[src/rtl/seq_restoring_divider.sv]
// Unsigned sequential restoring divider: one quotient bit per clock, start/ready/done handshake.
// Divide-by-zero short-circuits to DONE with an all-ones quotient and the dividend as remainder.
module seq_restoring_divider #(
    parameter int WIDTH = 8
) (
    input  logic             clk,
    input  logic             rst,
    input  logic             start_in,
    input  logic [WIDTH-1:0] dividend_in,
    input  logic [WIDTH-1:0] divisor_in,
    output logic             ready,
    output logic             done,
    output logic [WIDTH-1:0] quotient,
    output logic [WIDTH-1:0] remainder,
    output logic             div_by_zero
);

    localparam int CNT_W = $clog2(WIDTH);

    typedef enum logic [1:0] {
        IDLE,
        RUN,
        DONE
    } state_t;

    state_t state, state_next;

    logic [CNT_W-1:0] count;
    logic [WIDTH-1:0] dividend_sh;
    logic [WIDTH-1:0] divisor_reg;
    logic [WIDTH-1:0] part_rem;
    logic [WIDTH-1:0] quo_work;

    logic [WIDTH:0]   trial;
    logic             trial_ge;
    logic [WIDTH-1:0] rem_next;
    logic [WIDTH-1:0] quo_next;
    logic             last_step;

    // The compare is done at full WIDTH+1 width; when it succeeds the true difference
    // is below the divisor, so a WIDTH-bit subtraction yields it exactly.
    always_comb begin
        trial     = {part_rem, dividend_sh[WIDTH-1]};
        trial_ge  = (trial >= {1'b0, divisor_reg});
        rem_next  = trial_ge ? (trial[WIDTH-1:0] - divisor_reg) : trial[WIDTH-1:0];
        quo_next  = {quo_work[WIDTH-2:0], trial_ge};
        last_step = (count == CNT_W'(WIDTH - 1));
    end

    always_ff @(posedge clk) begin
        if (rst) begin
            state <= IDLE;
        end else begin
            state <= state_next;
        end
    end

    always_comb begin
        state_next = state;
        ready      = 1'b0;
        done       = 1'b0;
        case (state)
            IDLE: begin
                ready = 1'b1;
                if (start_in) begin
                    state_next = (divisor_in == '0) ? DONE : RUN;
                end
            end
            RUN: begin
                if (last_step) begin
                    state_next = DONE;
                end
            end
            DONE: begin
                done       = 1'b1;
                state_next = IDLE;
            end
            default: state_next = IDLE;
        endcase
    end

    // Visible results change only on the accepting edge (divide-by-zero) or the final RUN edge.
    always_ff @(posedge clk) begin
        if (rst) begin
            count       <= '0;
            dividend_sh <= '0;
            divisor_reg <= '0;
            part_rem    <= '0;
            quo_work    <= '0;
            quotient    <= '0;
            remainder   <= '0;
            div_by_zero <= 1'b0;
        end else begin
            case (state)
                IDLE: begin
                    if (start_in) begin
                        if (divisor_in == '0) begin
                            quotient    <= '1;
                            remainder   <= dividend_in;
                            div_by_zero <= 1'b1;
                        end else begin
                            dividend_sh <= dividend_in;
                            divisor_reg <= divisor_in;
                            part_rem    <= '0;
                            quo_work    <= '0;
                            count       <= '0;
                            div_by_zero <= 1'b0;
                        end
                    end
                end
                RUN: begin
                    dividend_sh <= dividend_sh << 1;
                    part_rem    <= rem_next;
                    quo_work    <= quo_next;
                    count       <= count + CNT_W'(1);
                    if (last_step) begin
                        quotient  <= quo_next;
                        remainder <= rem_next;
                    end
                end
                default: ;
            endcase
        end
    end

endmodule
[config.mk]
export PLATFORM = asap7
export DESIGN_NAME = seq_restoring_divider
export DESIGN_NICKNAME = d
export VERILOG_FILES = /design/src/rtl/seq_restoring_divider.sv
export SDC_FILE = /design/constraint.sdc
export NUM_CORES = 1
export LEC_CHECK = 0
export BUFFER_PORTS_ARGS = -buffer_cell BUFx2_ASAP7_75t_R
export CELL_PAD_IN_SITES_DETAIL_PLACEMENT = 0
export CELL_PAD_IN_SITES_GLOBAL_PLACEMENT = 1
export CORE_ASPECT_RATIO = 0.9
export CORE_MARGIN = 1
export CORE_UTILIZATION = 46
export CORNER = TC
export DETAILED_ROUTE_END_ITERATION = 7
export GPL_ROUTABILITY_DRIVEN = 0
export PLACE_DENSITY_LB_ADDON = 0.1
export SETUP_SLACK_MARGIN = 30.0
export SLEW_MARGIN = 20
export SYNTH_ARGS = -nofsm -noshare
export SYNTH_HDL_FRONTEND = slang
export SYNTH_SLANG_ARGS = --single-unit
[constraint.sdc]
# times in ps, capacitances in fF
create_clock -name clk -period 410 [get_ports clk]
set_input_delay 123 -clock clk [delete_from_list [all_inputs] [get_ports clk]]
set_output_delay 123 -clock clk [all_outputs]
set_load 2 [all_outputs]
==> results of run 1 <==
-- worst max-delay path: stages, from the launching register on --
cell and delay (ps):
DFFHQNx2 98, INVx1 23, AND2x2 24, BUFx2 20
-- metal layers --
layer	vias to the layer above	part of all wire [%]	GRT usage (%)
M7	-	0	0
M6	0	0	0
M5	0	2.8	2.29
M4	27	7.8	2.61
M3	151	46	14.0
M2	1694	43	19.9
M1	1256	-	-
-- layout by cell type (no fill, tap or decap), types with 2 or more instances in the layout --
| master | n |
|---|---|
| OAI21x1 | 3 |
| OR3x1 | 16 |
| OA211x2 | 26 |
| OR2x2 | 7 |
| AO221x1 | 5 |
| XNOR2x1 | 3 |
| BUFx2 | 43 |
| OAI22x1 | 7 |
| NAND2x1 | 13 |
| BUFx6f | 2 |
| AOI21x1 | 2 |
| XOR2x2 | 5 |
| AND4x1 | 4 |
| AND2x2 | 31 |
| AND5x1 | 2 |
| INVx1 | 43 |
| BUFx3 | 10 |
| AND3x1 | 11 |
| AO32x1 | 11 |
| DFFHQNx1 | 52 |
| AO21x1 | 26 |
| OR5x1 | 2 |
| NOR2x1 | 6 |
| AO22x1 | 4 |
| AOI22x1 | 3 |
| OA21x2 | 22 |
| NAND3x1 | 2 |
| XNOR2x2 | 5 |
-- final timing paths --
kind / from / to / cells past startpoint
max: state[1] / done / 3
min: div_by_zero / div_by_zero / 1
max reg2reg: divisor_reg[6] / remainder[0] / 7
min reg2reg: div_by_zero / div_by_zero / 1
-- per-stage QoR --
step / power, uW / worst slack, ps / instance area [um2] / hold WS, ps / cells
6_report: 369 / 59.2 / 47.7 / 59.6 / 441
4_1_cts: 370 / 43.1 / 47.7 / 59.7 / 441
3_3_place_gp: 299 / 24.0 / 47.0 / 58.6 / 433
5_1_grt: 382 / 47.7 / 47.7 / 61.8 / 441
3_5_place_dp: 298 / 22.0 / 47.0 / 58.9 / 433
2_1_floorplan: 288 / 32.3 / 42.8 / 55.8 / 337
-- layout make-up --
cell class	count	area, um2
Sequential cell	53	15.5
Tap cell	66	1.92
Fill cell	508	42.2
Clock buffer	7	0.642
Multi-Input combinational cell	222	23.8
Timing Repair Buffer	49	3.86
Clock inverter	1	0.117
Inverter	43	1.88
-- report_power, final --
group / internal (uW) / switching [uW] / total [uW]
logic: 55.6 / 64.0 / 120
clock network: 26.9 / 51.4 / 78.3
registers: 162 / 8.95 / 171
-- cells in the mapped netlist --
cell type and n:
AND2x2 31, AND3x1 11, AND4x1 4, AND5x1 2
AO21x1 26, AO221x1 5, AO22x1 4, AO32x1 11
AOI211x1 1, AOI21x1 2, AOI221x1 1, AOI22x1 3
BUFx2 15, BUFx3 1, BUFx6f 3, DFFHQNx1 53
FAx1 1, INVx1 43, MAJx2 1, NAND2x1 13
NAND3x1 2, NOR2x1 6, OA211x2 26, OA21x2 22
OA31x2 1, OAI21x1 3, OAI22x1 7, OR2x2 7
OR3x1 16, OR4x1 1, OR5x1 2, XNOR2x1 3
XNOR2x2 5, XOR2x2 5
-- logic make-up (layout without fill, tap and decap cells) --
logic type                 Yosys count  count (layout)  share of synthesized area, %
AOI/OAI and AO/OA                  112             112                          29.7
xor gates and xnor gates            13              13                          4.97
adders and majority gates            2               2                         0.784
buffers and inverters               62             100                          8.18
DFF                                 53              53                          36.1
and+or+nand+nor                     95              95                          20.2
==> impl_metrics.toml, run 1 <==
[run_status]
outcome = "finished clean"

[logic_synthesis]
yosysTopAreaCell = "DFFHQNx1"
synth_seq_cells = 53
synth_seq_area_share_pct = 36.1
netlist_area_um2 = 42.8
synth.area.top_cells = "DFFHQNx1 36%, OA211x2 7.1%, AND2x2 6.3%"
synth.distinct_cells = 34
synth_top_cell_area_share_pct = 36.1
synth_area_per_cell_um2 = 0.127
synth_warnings = 1
syn-num-nets = 357
syn-instance-count = 337

[floorplan]
initial_utilization_pct = 47.6
core-area_um2 = 90.0
die_h_um = 11.1
die_area_um2 = 136
ios = 38
die_width_um = 12.2
row_count = 33

[detailed_routing]
dr_wl_m3_um = 392
dr_total_vias = 3128
first_pass_iters = 4
antenna_left = 0
wl_m4_um = 67
vias_per_cell = 7.09
wl_per_cell_um = 1.95
drt_iter0_markers = 117
routed_wl_um = 858
wl_m2_um = 373
post-route-drc-count = 0

[layout]
final_layout_size_suffix_gt1_share_pct = 41.6
final_util_pct = 53.1
num_antenna_cells = 0
area_delta_synth_final_pct = 11.6
fin_nets = 394

[cts]
cts_root_buffer = "BUFx2"
cts.clk_slew.worst_paths_ps = 52
cts-buffers-inserted = 5
tritoncts = "done"
cts_sinks = 53
cts.path.max_buffers = 2
cts_setup_buffers = 0
clock_latency_ps = 61
postCtsHoldBufs = 0
postCtsResizedCells = 0
htreeDepth = 2

[sta]
finalSetupViolCount = 0
max_freq_mhz = 2850
period_share_pct = 85.6
tns_ps = 0
post-route-min-period_ps = 351
worst_slew_pin_slew_ps = 101
final_max_slew_viol_count = 0
hold_viol = 0
fin_skew_ps = 7.02
slew_headroom_pct = 68.4
rsz0062_at_grt = "false"

[worst_setup_path]
crit_fanout = 16
cp-end-kind = "output port"
critPathLaunchType = "register"
worstPathRequired_ps = 287
cp.arrival_ps = 228
r2r_slack_ps = 66
crit_type = "register to output port"

[power_and_ir_drop]
p_leak_uw = 0.0444
max-vdd-ir-drop_uv = 3120
power_density_mw_per_mm2 = 7740

[grt]
grt_pass1_wl_um = 1380
grt_max_degree = 35
overflow = 0
grt_pass1_vias = 2862
grt_usage_pct = 7.91

[flow_run]
maxCapViolations = 0

[min_path]
hold_class = "register to register"

[placed_design]
port_buffers = 37
place_hpwl_um = 637
No activity file was read; power rests on OpenSTA's default activity.
==> inputs of run 2 (changes only) <==
Settings changed: CORE_UTILIZATION 46 to 50.
Clock period 410 ps to 445 ps, I/O delays scaled along.
==> run 2 against run 1 <==
Core utilization rose by 3.0 points. Sequential share of layout area up 0.41 points. Sequential cell count unchanged. Hold slack worse by 1.3 ps. Clock power is 19% lower. Register-to-register slack gained 9 ps. Critical path depth did not move. Via count grew 0.64%. Non-clock buffer count fell by 5. Setup slack better by 7.9 ps. Sequential power fell by 8%. Power decreased by 11%. Largest power group unchanged. Highest routed layer unchanged.
==> impl_metrics.toml, run 2 (synthesized netlist as in run 1, its figures left out) <==
[power_and_ir_drop]
seqPwrFrac_pct = 48.0
combPwrFrac_pct = 32.8
max-vdd-ir-drop_uv = 1900
p_sw_uw = 114
clkPwrFrac_pct = 19.2
swShare_pct = 34.7
power_density_mw_per_mm2 = 6980
internal_power_uw = 215
p_leak_uw = 0.0433

[layout]
most-common-layout-cells = "53 x DFFHQNx1, 43 x INVx1, 42 x BUFx2"
area_delta_synth_final_pct = 10.1
final_common_cell = "DFFHQNx1"
final_area_um2 = 47.1
final_layout_size_suffix_gt1_share_pct = 40.5
seq_area_um2 = 15.5
fin_nets = 389
multi_input_area_um2 = 23.8
nFillCells = 492
num_antenna_cells = 0

[placed_design]
place_hpwl_um = 631
placed_area_um2 = 46.5
port_buffers = 37

[floorplan]
die_h_um = 10.8
row_count = 32
initial_utilization_pct = 51.0
ios = 38
die_area_um2 = 127
core-area_um2 = 84.0
die_width_um = 11.8

[worst_setup_path]
r2r_slack_ps = 74
cp-end-kind = "output port"
worstPathCellList = "INVx1 > AND2x2 > BUFx2"
cp.arrival_ps = 244
slowest_stage = "DFFHQNx1"
crit_type = "register to output port"
reg2reg_depth = 7
worstPathRequired_ps = 312
critPathLaunchType = "register"
crit_fanout = 16
regToRegStartpoint = "part_rem[4]"
reg2reg_to = "remainder[0]"
slowest_delay_ps = 110

[sta]
finalSetupViolCount = 0
fin_skew_ps = 7.93
tns_ps = 0
slew_headroom_pct = 63.5
post-route-min-period_ps = 378
rsz0062_at_grt = "false"
period_share_pct = 84.9
max_freq_mhz = 2650
hold_viol = 0
final_max_slew_viol_count = 0
worst_slew_pin_slew_ps = 117

[detailed_routing]
dr_total_vias = 3148
antenna_left = 0
first_pass_iters = 4
routed_wl_um = 857
post-route-drc-count = 0
vias_per_cell = 7.25
wl_per_cell_um = 1.97
drt_iter0_markers = 44

[grt]
overflow = 0
grt_pass1_vias = 2876
grt_usage_pct = 8.54
grt_pass1_wl_um = 1380
grt_max_degree = 27

[cts]
cts_sinks = 53
cts_root_buffer = "BUFx2"
cts-buffers-inserted = 5
postCtsResizedCells = 0
clock_latency_ps = 61
htreeDepth = 2
tritoncts = "done"
postCtsHoldBufs = 0
cts.clk_slew.worst_paths_ps = 53
cts_setup_buffers = 0
cts.path.max_buffers = 2

[flow_run]
maxCapViolations = 0

[run_status]
outcome = "finished clean"

[min_path]
hold_depth = 1
hold_class = "register to register"
holdPathEnd = "div_by_zero"
hp-start = "div_by_zero"
run 2: cell type report:
class	instances	area share (%)
clock buffer	5	0.774
clock inverter	3	0.557
inverter	43	3.99
multi-input combinational	222	50.6
sequential	53	32.8
tap	64	3.96
timing repair buffer	44	7.28
run 2: per-stage QoR:
step           utilization (%)  instances  hold slack (ps)  total power, uW  setup WS [ps]
6_report                  56.1        434             58.3              329           67.1
4_1_cts                   56.1        434             58.8              330           67.6
3_3_place_gp              55.3        426             59.0              272           34.5
2_1_floorplan                -        337             55.8              265           56.8
3_5_place_dp              55.3        426             58.5              271           30.9
5_1_grt                   56.1        434             61.2              339           57.2
run 2: worst max-delay path by stage:
stage	startpoint	endpoint	slack, ps	cells past startpoint
finish	state[1]	done	67	3
global route	state[1]	done	57	3
CTS	state[1]	done	68	3
detailed placement	divisor_in[6]	dividend_sh[2]	31	8
global placement	divisor_in[6]	dividend_sh[5]	34	8
floorplan	divisor_in[6]	dividend_sh[2]	57	8
run 2: metal layers:
layer	part of all wire, %	wire length (um)	global-route usage, %	vias up
M1	-	-	-	1246
M2	43	372	21.9	1683
M3	44	378	15.3	200
M4	10	87	2.61	19
M5	2.1	18	2.06	0
M6	0	0	0	0
M7	0	0	0	-
run 2: power groups by stage:
stage	registers, uW	clock network, uW	logic (uW)
CTS	158	64.2	108
global placement	165	0	108
detailed placement	164	0	107
floorplan	163	0	102
global route	159	67.1	113
finish	158	63.1	108
run 2: worst max-delay path, delay by kind of cell (launching register included):
family / cells / cell delay (ps)
simple gates: 1 / 26
flops: 1 / 110
buf+inv: 2 / 46
==> inputs of run 3 (changes only) <==
Settings changed: CORE_UTILIZATION 50 to 46.
Clock period 445 ps to 370 ps, I/O delays scaled along.
==> run 3 against run 2 <==
Sequential cell count unchanged. Critical path depth unchanged. Die area increased by 7.1%. Clock skew down 0.58 ps. Combinational power up 32%. Via count up 0.13%. Global-route usage shrank 0.67 points. Cell area up 3.0%. Final cell count up 3.7%. Register-to-register slack worse by 32 ps. Count of clock-buffer cells in the layout is 1 higher. Clock power up 15%. Largest power group unchanged. Highest routed layer unchanged.
==> impl_metrics.toml, run 3 (synthesized netlist as in run 1, its figures left out) <==
[worst_setup_path]
crit_type = "register to output port"
regToRegStartpoint = "part_rem[6]"
cp.arrival_ps = 219
slowest_stage = "DFFHQNx1"
slowest_delay_ps = 92
worstPathRequired_ps = 259
cp-end-kind = "output port"
crit_fanout = 10
reg2reg_to = "remainder[0]"
reg2reg_depth = 7
crit_family = "flip-flops"
critPathLaunchType = "register"
worstPathCellList = "INVx1 > AND2x2 > BUFx2"
cp_num_buf_inv = 2
r2r_slack_ps = 43

[power_and_ir_drop]
internal_power_uw = 266
power_density_mw_per_mm2 = 8340
p_sw_uw = 139
p_leak_uw = 0.0457
max-vdd-ir-drop_uv = 2570
seqPwrFrac_pct = 46.7
total_power_uw = 405
clkPwrFrac_pct = 17.9
swShare_pct = 34.2
combPwrFrac_pct = 35.4

[sta]
max_freq_mhz = 3030
tns_ps = 0
rsz0062_at_grt = "false"
post-route-min-period_ps = 330
worst_slew_pin_slew_ps = 84.4
fin_skew_ps = 7.35
finalSetupViolCount = 0
slew_headroom_pct = 73.6
final_max_slew_viol_count = 0
hold_viol = 0
period_share_pct = 89.3

[grt]
grt.m4_usage_pct = 2.23
grt-busiest-layer = "M2"
grtUsagem2_pct = 19.2
overflow = 0
grt_usage_pct = 7.87
grt_max_degree = 31
use_m3_pct = 15.0
grt_pass1_wl_um = 1380
grt_pass1_vias = 2975

[placed_design]
placed_area_um2 = 47.7
port_buffers = 37
place_hpwl_um = 653

[layout]
final_layout_size_suffix_gt1_share_pct = 42.4
area_delta_synth_final_pct = 13.4
most-common-layout-cells = "53 x DFFHQNx1, 43 x INVx1, 43 x BUFx2"
seq_area_um2 = 15.5
final_common_cell = "DFFHQNx1"
nFillCells = 522
final_util_pct = 53.9
multi_input_area_um2 = 24.0
fin_nets = 404
final_area_um2 = 48.5
num_antenna_cells = 0

[detailed_routing]
wl_per_cell_um = 1.91
antenna_left = 0
dr_total_vias = 3152
vias_per_cell = 7.00
first_pass_iters = 3
routed_wl_um = 861
drt_iter0_markers = 73
post-route-drc-count = 0

[cts]
cts_sinks = 53
tritoncts = "done"
cts-buffers-inserted = 5
htreeDepth = 2
postCtsHoldBufs = 0
clock_latency_ps = 59
postCtsResizedCells = 0
cts.clk_slew.worst_paths_ps = 51
cts_root_buffer = "BUFx2"
cts.path.max_buffers = 2

[floorplan]
row_count = 33
core-area_um2 = 90.0
die_h_um = 11.1
die_area_um2 = 136
initial_utilization_pct = 47.6
ios = 38
die_width_um = 12.2

[run_status]
outcome = "finished clean"

[min_path]
hold_depth = 1
holdPathEnd = "div_by_zero"
hp-start = "div_by_zero"
hold_class = "register to register"

[flow_run]
maxCapViolations = 0
run 3: cell count changes in the layout (fill, tap and decap cells not counted):
cell,delta
BUFx2,+1
BUFx3,+12
BUFx6f,+2
INVx3,-2
INVx5,+1
INVx6,-1
OAI21x1,+1
run 3: how the worst max path moves through the flow:
stage                     slack, ps           end           start  depth (start not counted)
after global placement            4  remainder[6]   divisor_in[6]                          9
final                            40          done        state[1]                          3
after global routing             31  remainder[6]  divisor_reg[0]                          9
after floorplan                  23      count[1]   divisor_in[6]                          7
after CTS                        32  remainder[0]     part_rem[6]                          7
after detailed placement          1  remainder[6]   divisor_in[6]                          9
run 3: area by class of cell:
cell class                 count  area share (%)
clock inverter                 1           0.210
timing repair buffer          58            9.83
multi-input combinational    223            49.4
clock buffer                   6           0.901
tap                           66            3.97
sequential                    53            31.9
inverter                      43            3.88
run 3: power by group through the flow:
| stage | Sequential (uW) | Combinational [uW] | Clock, uW |
|---|---|---|---|
| global route | 190 | 150 | 77.6 |
| detailed placement | 197 | 136 | 0 |
| finish | 189 | 143 | 72.3 |
| CTS | 189 | 140 | 73.7 |
| floorplan | 197 | 123 | 0 |
| global placement | 197 | 136 | 0 |
run 3: through the flow:
stage | cells | setup WS [ps] | hold slack [ps]
after floorplan | 337 | 22.8 | 55.8
after global placement | 440 | 4.48 | 58.8
after detailed placement | 440 | 1.45 | 58.2
after CTS | 449 | 32.0 | 58.8
after global routing | 450 | 30.9 | 58.9
final | 450 | 39.6 | 58.3
run 3: timing repair:
item,4_1_cts,5_1_grt
pin swaps,0,2
cloned,0,1
setup buffers,2,0
setup endpoints to repair,2,4
run 3: per-layer routing:
layer	share of wire, %	vias to the layer above	routed length [um]
M1	-	1277	-
M2	46	1714	392
M3	46	135	394
M4	5.9	26	51
M5	2.8	0	24
M6	0	0	0
M7	0	-	0
